### config.mk
export PLATFORM = ihp-sg13g2
export DESIGN_NAME = risc32_prog_loader
export DESIGN_NICKNAME = d
export VERILOG_FILES = /design/src/rtl/risc32_prog_loader.sv
export SDC_FILE = /design/constraint.sdc
export NUM_CORES = 1
export LEC_CHECK = 0
export BUFFER_PORTS_ARGS = -buffer_cell sg13g2_buf_4
export CAP_MARGIN = 5
export CORE_MARGIN = 20
export CORE_UTILIZATION = 29
export DETAILED_ROUTE_END_ITERATION = 10
export PLACE_DENSITY = 0.45
export SYNTH_ARGS = -nofsm -noshare
export SYNTH_HDL_FRONTEND = slang
export SYNTH_SLANG_ARGS = --single-unit
### constraint.sdc
create_clock -name clk -period 3.6 [get_ports clk]
set_input_delay 0.36 -clock clk [delete_from_list [all_inputs] [get_ports clk]]
set_output_delay 0.36 -clock clk [all_outputs]
set_load 0.005 [all_outputs]
### src/rtl/risc32_prog_loader.sv
// rtl/risc32_prog_loader.sv - boot-time byte-stream program loader for the Risc32 core
//
// Assembles big-endian 32-bit words from a valid/ready byte stream and writes
// them into instruction memory (im) or data memory (dm). It also gates the core
// through cpu_run.
//
// Ports:
//   clk, rst_n                  clock, asynchronous active-low reset
//   in_valid, in_data, in_ready byte stream in (transfer = in_valid & in_ready)
//   mem_we, mem_sel             one-cycle write strobe; 0 = im, 1 = dm
//   mem_addr, mem_wdata         word address and data for the write
//   cpu_run                     1 = core may advance PC
//   err_cmd, err_oob            sticky: unknown command / out-of-range address
//   err_csum                    sticky: frame checksum mismatch (LOADER_CHECKSUM_EN only)
//   busy                        FSM not in IDLE
//
// Optional feature macro: LOADER_CHECKSUM_EN. When defined, each load frame
// ends with a trailing XOR byte over all of its data bytes.

module risc32_prog_loader #(
    parameter int IMEM_DEPTH = 16,
    parameter int DMEM_DEPTH = 16,
    parameter int ADDR_W     = 16
) (
    input  logic              clk,
    input  logic              rst_n,
    input  logic              in_valid,
    input  logic [7:0]        in_data,
    output logic              in_ready,
    output logic              mem_we,
    output logic              mem_sel,
    output logic [ADDR_W-1:0] mem_addr,
    output logic [31:0]       mem_wdata,
    output logic              cpu_run,
    output logic              err_cmd,
    output logic              err_oob,
`ifdef LOADER_CHECKSUM_EN
    output logic              err_csum,
`endif
    output logic              busy
);

    localparam logic [7:0] CMD_LOAD_IM = 8'hA5;
    localparam logic [7:0] CMD_LOAD_DM = 8'h5A;
    localparam logic [7:0] CMD_RUN     = 8'hC3;
    localparam logic [7:0] CMD_HALT    = 8'h3C;

    typedef enum logic [2:0] {
        S_IDLE,
        S_ADDR,
        S_CNT,
        S_DATA,
        S_WRITE,
        S_CSUM
    } state_t;

    state_t            state_q, state_d;
    logic [1:0]        idx_q;
    logic [ADDR_W-1:0] addr_q;
    logic [ADDR_W-1:0] cnt_q;
    logic [31:0]       word_q;
    logic              sel_q;
    logic              run_q;
    logic              err_cmd_q;
    logic              err_oob_q;
    logic              rdy_en_q;
    logic              csum_err;
    logic              xfer;
    logic              in_range;
    logic              is_load;
    logic [ADDR_W-1:0] cnt_next;
    state_t            frame_end;

    // rdy_en_q keeps in_ready low while reset is held, and for the first clock after release.
    assign in_ready = rdy_en_q && (state_q != S_WRITE);
    assign xfer     = in_valid && in_ready;
    assign is_load  = (in_data == CMD_LOAD_IM) || (in_data == CMD_LOAD_DM);
    assign cnt_next = {cnt_q[ADDR_W-9:0], in_data};
    assign in_range = sel_q ? (addr_q < ADDR_W'(DMEM_DEPTH))
                            : (addr_q < ADDR_W'(IMEM_DEPTH));

`ifdef LOADER_CHECKSUM_EN
    logic [7:0] csum_q;
    logic       err_csum_q;
    assign frame_end = S_CSUM;
    assign csum_err  = err_csum_q;
    assign err_csum  = err_csum_q;
`else
    assign frame_end = S_IDLE;
    assign csum_err  = 1'b0;
`endif

    assign mem_we    = (state_q == S_WRITE) && in_range;
    assign mem_sel   = sel_q;
    assign mem_addr  = addr_q;
    assign mem_wdata = word_q;
    assign cpu_run   = run_q;
    assign err_cmd   = err_cmd_q;
    assign err_oob   = err_oob_q;
    assign busy      = (state_q != S_IDLE);

    always_ff @(posedge clk or negedge rst_n) begin
        if (!rst_n) begin
            state_q <= S_IDLE;
        end else begin
            state_q <= state_d;
        end
    end

    always_comb begin
        state_d = state_q;
        case (state_q)
            S_IDLE:  if (xfer && is_load) state_d = S_ADDR;
            S_ADDR:  if (xfer && idx_q == 2'd1) state_d = S_CNT;
            S_CNT:   if (xfer && idx_q == 2'd1)
                         state_d = (cnt_next == '0) ? frame_end : S_DATA;
            S_DATA:  if (xfer && idx_q == 2'd3) state_d = S_WRITE;
            S_WRITE: state_d = (cnt_q == ADDR_W'(1)) ? frame_end : S_DATA;
            S_CSUM:  if (xfer) state_d = S_IDLE;
            default: state_d = S_IDLE;
        endcase
    end

    always_ff @(posedge clk or negedge rst_n) begin
        if (!rst_n) begin
            idx_q     <= '0;
            addr_q    <= '0;
            cnt_q     <= '0;
            word_q    <= '0;
            sel_q     <= 1'b0;
            run_q     <= 1'b0;
            err_cmd_q <= 1'b0;
            err_oob_q <= 1'b0;
            rdy_en_q  <= 1'b0;
`ifdef LOADER_CHECKSUM_EN
            csum_q     <= '0;
            err_csum_q <= 1'b0;
`endif
        end else begin
            rdy_en_q <= 1'b1;
            if (state_q == S_WRITE) begin
                // Out-of-range words are dropped but the frame keeps its place.
                if (!in_range) err_oob_q <= 1'b1;
                addr_q <= addr_q + ADDR_W'(1);
                cnt_q  <= cnt_q - ADDR_W'(1);
            end else if (xfer) begin
                case (state_q)
                    S_IDLE: begin
                        if (is_load) begin
                            sel_q <= (in_data == CMD_LOAD_DM);
                            run_q <= 1'b0;
                            idx_q <= '0;
`ifdef LOADER_CHECKSUM_EN
                            csum_q <= '0;
`endif
                        end else if (in_data == CMD_RUN) begin
                            if (!csum_err) run_q <= 1'b1;
                        end else if (in_data == CMD_HALT) begin
                            run_q <= 1'b0;
                        end else begin
                            err_cmd_q <= 1'b1;
                        end
                    end
                    S_ADDR: begin
                        addr_q <= {addr_q[ADDR_W-9:0], in_data};
                        idx_q  <= (idx_q == 2'd1) ? 2'd0 : idx_q + 2'd1;
                    end
                    S_CNT: begin
                        cnt_q <= cnt_next;
                        idx_q <= (idx_q == 2'd1) ? 2'd0 : idx_q + 2'd1;
                    end
                    S_DATA: begin
                        word_q <= {word_q[23:0], in_data};
                        idx_q  <= idx_q + 2'd1;
`ifdef LOADER_CHECKSUM_EN
                        csum_q <= csum_q ^ in_data;
`endif
                    end
                    S_CSUM: begin
`ifdef LOADER_CHECKSUM_EN
                        if (in_data != csum_q) err_csum_q <= 1'b1;
`endif
                    end
                    default: ;
                endcase
            end
        end
    end

endmodule

Word-level counts from Yosys, hierarchy flattened. Cells that the tools add are included.

Flip-flop bits (word level): 74. Input bits: 11. Output and inout bits: 55. Logic and storage cells: 83.

Add/sub/neg operators: 3. Order comparisons: 1. Eq/ne operators: 19. Mux-type cells: 20. Bitwise logic cells: 5. Reduce and logical (&&, ||, !) cells: 25.

Operator list (count): two-way mux 16 bit (6); one-hot mux 3 bit (6 select lines) (1); adder 16 x 1 -> 16 bit, second input constant (1); equality test 16 x 1 -> 1 bit, second input constant (1); equality test 8 bit, second input constant (2); zero test 16 bit (1); less-than comparator 16 x 5 -> 1 bit, second input constant (1); subtractor 16 x 1 -> 16 bit, second input constant (1); two-way mux 3 bit (5); != test 2 bit, second input constant (6); AND reduction 4 bit (3); nonzero test 3 bit (3); equality test 8 x 6 -> 1 bit, second input constant (1); equality test 8 x 7 -> 1 bit, second input constant (1); two-way mux 2 bit (4); equality test 3 x 2 -> 1 bit, second input constant (2); equality test 3 bit, second input constant (2); logical AND 1 bit (6); one-hot mux 2 bit (3 select lines) (1); AND reduction 2 bit (3); AND reduction 6 bit (1); nonzero test 2 bit (3); NOT 1 bit (5); AND reduction 5 bit (1); other kinds (10) (12).

Longest topological paths before layout. Gate-level depths: netlist of run 1.

Word-level depth: 6. Mapped depth: 7. Gate-level depth less buffers: 5.

Least setup slack after synthesis of run 1. No wires, ideal clock.

Path kind: input to register. Start point: input in_valid. End point: register addr_q[13], in the netlist mem_addr[13]. Library setup time: 0.138 ns. Arrival: 1.090 ns. Path slack: 2.371 ns. Stages on the path: 7. Cell sequence: and2_1 nand4_1 buf_2 nand2_1 buf_1 o21ai_1 a221oi_1.

Word-level cells in the longest chain between the ends: 3.

Ends and longest elaborated chain: start, declared (RTL line 27) `input logic in_valid,`; logical AND 1 bit (RTL line 76) `assign xfer = in_valid && in_ready;`; nonzero test 2 bit (no source line); AND reduction 2 bit (no source line); end signal, assigned (RTL line 144) `addr_q <= addr_q + ADDR_W'(1);`; end signal, assigned (RTL line 165) `addr_q <= {addr_q[ADDR_W-9:0], in_data};`; end, declared (RTL line 59) `logic [ADDR_W-1:0] addr_q;`.

Every way passes these cells. A chain may end at the register's enable or synchronous reset.

Worst setup path after layout of run 1.
Start point: register state_q[0]. End point: output mem_we.

Word-level cells in the longest chain between the ends: 2.

Ends and longest elaborated chain: start, declared (RTL line 57) `state_t state_q, state_d;`; start signal, assigned (RTL line 106) `state_q <= state_d;`; equality test 3 bit (RTL line 93) `assign mem_we = (state_q == S_WRITE) && in_range;`; logical AND 1 bit (RTL line 93); end, declared (RTL line 30) `output logic mem_we,`.

Every way passes these cells.

==> results of run 1 <==
placed cells by master, fill, tap and decap left out:
cell       n
dfrbpq_1  74
buf_4     65
mux2_1    34
nor2_1    32
buf_1     30
o21ai_1   27
inv_1     25
nand2_1   22
nand3_1   16
buf_16    16
and2_1    15
a221oi_1  13
a21oi_1   12
a21o_1    11
nor3_1    10
nor4_1     8
a22oi_1    8
and3_1     7
nand4_1    7
nand2b_1   5
or4_1      5
nor2b_1    4
and4_1     4
or2_1      4
nand3b_1   3
nor4_2     2
or3_1      2
and4_2     1
nor3_2     1
nor2_2     1
buf_8      1
tiehi      1
critical path, delay by kind of cell (launching register included):
kind	cells	cell delay, ns
buffers and inverters	3	0.47
flip-flops	1	0.23
AND/OR/NAND/NOR	3	0.50
registers in the layout, indices dropped and copies added (netlist names), 2 cells and up:
| name | count |
|---|---|
| mem_wdata | 32 |
| cnt_q | 16 |
| mem_addr | 16 |
| state_q | 3 |
| idx_q | 2 |
stage by stage:
| step | util | area, um^2 |
|---|---|---|
| after global placement | 0.3454 | 7699 |
| after CTS | 0.3805 | 8481 |
| after global routing | 0.3805 | 8481 |
| final | 0.3805 | 8481 |
| after detailed placement | 0.3454 | 7699 |
| after floorplan | - | 6679 |
routing by layer:
layer | routed length, um | global-route usage | vias up
Metal5 | 0 | 0 | -
Metal4 | 236 | 0 | 0
Metal3 | 6775 | 0.09167 | 51
Metal2 | 7621 | 0.1376 | 1438
Metal1 | - | - | 1579
cells by family (layout without fill, tap and decap cells):
kind of cell / count (synthesis) / after routing / share of synthesized area
AOI/OAI and AO/OA: 71 / 71 / 0.1151
buffers and inverters: 34 / 137 / 0.03668
DFF: 74 / 74 / 0.5428
muxes: 34 / 34 / 0.09237
other: 1 / 1 / 0.001087
and+or+nand+nor: 149 / 149 / 0.2119
power by group:
| group | total (mW) | internal, mW | switching [mW] |
|---|---|---|---|
| sequential | 1.84 | 1.60 | 0.244 |
| clock | 0.948 | 0.669 | 0.279 |
| combinational | 0.849 | 0.503 | 0.347 |
| total | 3.64 | 2.77 | 0.869 |
cell type report:
type	count	area [um^2]	area share
flip-flops and latches	74	3625	0.4275
multi-input cells	254	2801	0.3303
repair buffers	95	1161	0.1369
clock buffers	17	749.3	0.08836
inverters	19	103.4	0.01220
clock inverters	6	32.66	0.003851
tie cells	1	7.258	0.0008558
final timing paths:
check                                      to  slack (ns)  cells after the start
worst min register to register        err_cmd        0.28                      1
worst max-delay path                   mem_we        1.74                      6
max in group asynchronous       mem_wdata[14]        2.55                      4
worst min-delay path             mem_wdata[1]        0.28                      2
min in group asynchronous            cnt_q[4]        0.29                      1
worst max register to register   mem_addr[12]        1.92                      8
==> run summary, run 1 <==
Summing every instance area after synthesis gives 0.006679 mm^2. Flop and latch count out of synthesis: 74. The tree is rooted in a buf_8.

Final hold violation count: 0. The number of antenna diodes in the final layout is 0. The run gives 0.05605 as the overall track demand over capacity in global routing. STA puts the critical path data arrival time at 1.50 ns.

Synthesis produced a netlist whose cell count is 363. The number of tap instances is 0, and the clock transition at the registers of the reported paths is 0.03 ns. The H-tree was split into 4 levels.

The tools report the number of nets still failing antenna checks after routing as 0. At the end of routability-driven placement, the weighted congestion stood at 0.4762. Of all nets on the critical path, the largest fanout is 8.

Setup repair after global routing left no endpoint under its margin. The top-area cell type share of the netlist area was 0.5428; the routed wire length was 14.63 mm. Ranked by total cell area, the synthesized netlist is headed by dfrbpq_1, mux2_1, o21ai_1.

The logs give 0.02229 mm^2 for the area of the core region and 0 for the remaining global-route overflow. Clock tree synthesis found a total of 74 sinks. No sink is reached through more buffers than the 2 on the longest clock path. The max-capacitance violation count was 0; the clock latency at the later pin of the worst-skew pair was 0.30 ns. Port buffering added 65 buffers. The die boundary height works out to 191.8 um.

Setup violations remaining at the end of the flow were counted as 0. The net count of the finished layout is 473. Buffers inserted during clock tree synthesis total 17.

The final number of max-transition violations is 0. The number of antenna violations at the first check in global routing is 0. The cell row count was 39. The signal on the critical path passes through buf_1 > nor2_1 > nand2_1 > buf_1 > nor2_1 > buf_4. The tools report the hold buffer count at CTS as 0. Sorting the synthesized cells by how often they occur yields dfrbpq_1, mux2_1, nor2_1.

The startpoint identified for the worst register-to-register timing path is state_q[0]. STA puts the critical path data required time at 3.24 ns. The worst stage delay on the critical path was 0.25 ns. The tools report the final-layout setup total negative slack as 0 ns. The die width came out at 191.8 um. The run gives 0.5428 as the post-synthesis sequential area ratio. The number of nets in the synthesized netlist is 374. In this run the mean area of a mapped cell was 18.40 um^2. The number of remaining DRC errors was 0; the post-synthesis cell type count was 32. The worst setup path is of the reg -> out kind. The via count of the first global-routing pass is 3182. The top achievable clock speed was 0.5374 GHz. The DRC violation total after the first TritonRoute iteration is 134. The flow ran to the end, but the final reports show violations. The cell with the largest stage delay on the worst path was nand2_1. The run gives 0.01188 ns as the worst-case clock skew. In this run the power density over the cells is 429.5 mW/mm^2. After legalization and detailed placement, the total HPWL measured 11.38 mm.

The final period demand of the worst path came out at 1.861 ns. Compared with the post-synthesis result, the final layout area differs by 26.98%. The worst slew margin relative to its limit came out at 0.7685. Hold is met by 0.2763 ns.

The final reports fail on max-fanout violations. Counting the fill cells in the layout gives 1393. Pin placement for this block handled 66 I/O pins. Before CTS, the worst setup slack after placement is 1.857 ns. The largest net degree at the start of global routing is 17. The number of warnings printed during yosys synthesis is 1. In the post-route analysis, the smallest setup slack over all paths is 1.739 ns.

The tools report the via count of the routed design as 3068. Class of the tightest hold or removal check: in -> reg. The synthesized design spends more area on one cell type than any other, namely dfrbpq_1. The period utilization came out at 0.5169. The first element of the critical path is state_q[0]. Buffers added to address setup during post-CTS repair amount to 0. The starting density of the core was 0.2996; the transition time at the pin with the least slew margin was 0.5804 ns. The die covers 0.03677 mm^2. For the cell total after placement, the log shows 443. The number of vias per cell works out to 6.584. The tools report the number of search-and-repair iterations in the first detailed-routing pass as 4.

The kind of launch point of the worst setup path is a flip-flop. After detailed routing, the average wire length per cell comes to 31.40 um. The tools report the max-fanout violation count as 1. Among all flip-flop cells after synthesis, the most frequent one is dfrbpq_1.

TritonCTS built the clock tree. The largest vdd supply drop was 0.002386 V. The tools report the category of the worst setup path capture point as a primary output. The leakage power was 921.3 nW. By instance count, the leading cell after synthesis is dfrbpq_1. First-pass GRT wire length: 22.92 mm. The fraction of final layout cells with drive strength greater than 1 was 0.1867; the total power after layout was 3.642 mW. The startpoint identified for the worst hold timing path is in_data[1]. After clock tree synthesis, the repair step resized 0 gates. The non-filler instance count after layout came out at 466.
Note: power is estimated with default switching activity, not from simulation.
==> inputs of run 2 (changes only) <==
==> constraint.sdc (replaced) <==
create_clock -name clk -period 1.86 [get_ports clk]
set_input_delay 0.186 -clock clk [delete_from_list [all_inputs] [get_ports clk]]
set_output_delay 0.186 -clock clk [all_outputs]
set_load 0.005 [all_outputs]
==> run summary, run 2 (synthesized netlist as in run 1, its figures left out) <==
For the number of fill cells, the log shows 1371 (-1.6%). The largest net degree at the start of global routing is 17 (unchanged), and the area taken by flip-flops and latches is 0.003625 mm^2 (unchanged). The clock transition at the registers of the reported paths works out to 0.03 ns (about the same).

The buffers inserted during post-CTS setup optimization is 0 (unchanged). The layout-stage area growth over the synthesis result is 28.72%, and the starting density of the core is 0.2996 (unchanged). By startpoint and endpoint, the worst setup path is classified as reg -> out.

The flip-flop count of the largest register after layout is 32 (unchanged). The leakage power is 916.5 nW (-0.52%). The deepest clock path buffer count came out at 2 (unchanged).

The area enclosed by the die boundary was 0.03677 mm^2 (unchanged); the power density over the cells was 822.6 mW/mm^2 (+92%). The total net switching power is 1.681 mW (+93%). Number of vias per cell: 6.492 (-1.4%). Setup repair after global routing left no endpoint under its margin. The commonest non-fill, non-tap cell in the layout is dfrbpq_1. Among cell families on the critical path, the largest total delay comes from buffers and inverters. The largest fanout on the critical path is 7 (-1). TritonCTS built the clock tree. The number of nets still failing antenna checks after routing came out at 0 (unchanged). The total power after layout was 7.072 mW (+94%). Category of the worst setup path capture point: a primary output. The root cell of the clock tree was buf_8. The period utilization was 0.8997. The logs give 0.007815 mm^2 (+1.5%) for the area of placed instances and 0.502 (-0.004) for the relative contribution of sequential cells to total power. Walking the worst path, the cells encountered are buf_1 > nor2_1 > nand2_1 > buf_1 > buf_1 > nor2_1 > buf_4.

The final antenna diode count was 0 (unchanged); the switching share of power was 0.2377 (-0.0008439). Die boundary height: 191.8 um (unchanged). For the area of all placed cells without fillers, the log shows 0.008597 mm^2 (+1.4%). The overall track demand over capacity in global routing was 0.05605 (unchanged); the setup slack at placement was 0.4271 ns (-1.430 ns). For the footprint of the multi-input gates, the log shows 0.002801 mm^2 (unchanged). For the power share of the combinational group, the log shows 0.237 (+0.004). The logs give 0 (unchanged) for the number of remaining DRC errors and 451 (+1.8%) for the cell total after placement. The logs give 0 (unchanged) for the number of antenna violations at the first check in global routing and 0.31 ns (about the same) for the clock latency at the later pin of the worst-skew pair. For the max-capacitance violation count, the log shows 0 (unchanged). The tools report the first-pass GRT wire length as 22.73 mm (-0.82%). Clock share of power: 0.261 (about the same). The path class of the tightest hold or removal check is in -> async.

The final period demand of the worst path works out to 1.673 ns. Timing would allow up to 0.5976 GHz. Leaving out fill and tap cells, the most frequent cells in the layout are dfrbpq_1, buf_4, mux2_1, nor2_1, buf_1.

The logs give 0 (unchanged) for the remaining global-route overflow and 39 (unchanged) for the cell row count. Among the stages of the critical path, the cell type that occurs most often is buf_1. Top-level port count: 66 (unchanged). The final design utilization is 0.3857 (+0.005210), and the data required time of the worst path is 1.67 ns (-1.57 ns). The worst stage delay on the critical path was 0.24 ns (about the same). The run gives 0.4698 (-1.3%) as the final weighted congestion in routability-driven placement.

The final hold violation count is 0 (unchanged), and the net count of the finished layout is 481 (+1.7%). Non-filler instance count after layout: 474 (+1.7%). The flow ran to the end, but the final reports show violations. The fraction of final layout cells with drive strength greater than 1 was 0.1983 (+0.01162); the worst-case hold slack was 0.08653 ns (-0.1897 ns). The number of search-and-repair iterations in the first detailed-routing pass is 4 (unchanged).

The tools report the largest vdd supply drop as 0.01058 V (+340%). The worst slew margin relative to its limit was 0.7823 (+0.01379). The post-cts sizing count is 0 (unchanged), and the total setup violations reported at the end of the flow is 0 (unchanged). The DRC violation total after the first TritonRoute iteration was 143 (+6.7%). STA classifies the critical path startpoint as a flip-flop.

The cell-internal power was 5.390 mW (+94%); the die width was 191.8 um (unchanged). Max-fanout violation count: 1 (unchanged). The number of H-tree levels is 4 (unchanged), and the area of the core region is 0.02229 mm^2 (unchanged). The worst-case clock skew was 0.01136 ns (-0.0005203 ns).

Number of sinks handled by clock tree synthesis: 74 (unchanged). The via count of the routed design was 3077 (+0.29%). The arrival time of the worst setup path is 1.49 ns (about the same).

The checks that failed: max-fanout violations. The critical path buffer and inverter count is 4 (+1), and the final-layout setup total negative slack is 0 ns (unchanged). The Metal4 layer wire length in the routed design was 276 um (+17%); the via count of the first global-routing pass was 3211 (+0.91%).

For the hold buffer count at CTS, the log shows 0 (unchanged). The per-cell routed wire length was 31.11 um (-0.92%); the routed wire length was 14.75 mm (+0.78%). Post-DP HPWL: 11.44 mm (+0.52%).

The run gives 17 (unchanged) as the number of buffers inserted during clock tree synthesis. For the setup slack of the critical path after layout, the log shows 0.1866 ns (-1.552 ns). The wire length on Metal2 was 7.575 mm (-0.60%); the quantity of I/O buffers inserted on ports was 65 (unchanged). The tools report the Metal3 wire length as 6.894 mm (+1.8%). Cell with the largest stage delay on the worst path: dfrbpq_1. The number of tap instances was 0 (unchanged); the transition time at the pin with the least slew margin was 0.5458 ns (-0.03458 ns).

The final number of max-transition violations is 0 (unchanged).
[run 2: cell types whose count changed in the layout (fill, tap and decap cells not counted)]
cell and change:
buf_8 +2, buf_4 +3, buf_1 +1, buf_2 +2
[run 2: path summary, 6_finish.rpt]
check | from | endpoint | slack (ns) | cells past startpoint
max | state_q[0] | mem_we | 0.19 | 7
min | rst_n | cnt_q[3] | 0.09 | 1
max reg2reg | state_q[0] | state_q[1] | 0.43 | 6
min reg2reg | err_oob | err_oob | 0.28 | 1
max in group asynchronous | rst_n | mem_addr[0] | 1.22 | 3
min in group clk | in_data[6] | mem_wdata[6] | 0.09 | 2
[run 2: area by class of cell]
type | instances | area share
tie cells | 1 | 0.0008442
clock inverters | 6 | 0.003799
flip-flops and latches | 74 | 0.4217
repair buffers | 103 | 0.1486
clock buffers | 17 | 0.08717
multi-input cells | 254 | 0.3259
inverters | 19 | 0.01203
[run 2: worst register-to-register path, stage delays in order, from the launching register on]
cell and delay (ns):
dfrbpq_1 0.24, buf_1 0.15, nand2b_1 0.08, nor3_1 0.05, nor4_1 0.48, nor2b_1 0.21, a221oi_1 0.07
[run 2: power groups by stage]
stage	Sequential (mW)	Clock (mW)	Combinational, mW
2_1_floorplan	3.42	0	0.877
3_5_place_dp	3.58	0	1.71
5_1_grt	3.64	1.95	1.86
4_1_cts	3.56	1.88	1.71
3_3_place_gp	3.57	0	1.71
6_report	3.55	1.85	1.68
[run 2: routing by layer]
metal / share of wire / track usage
Metal5: 0 / 0
Metal4: 0.019 / 0.001103
Metal3: 0.47 / 0.09366
Metal2: 0.51 / 0.1339
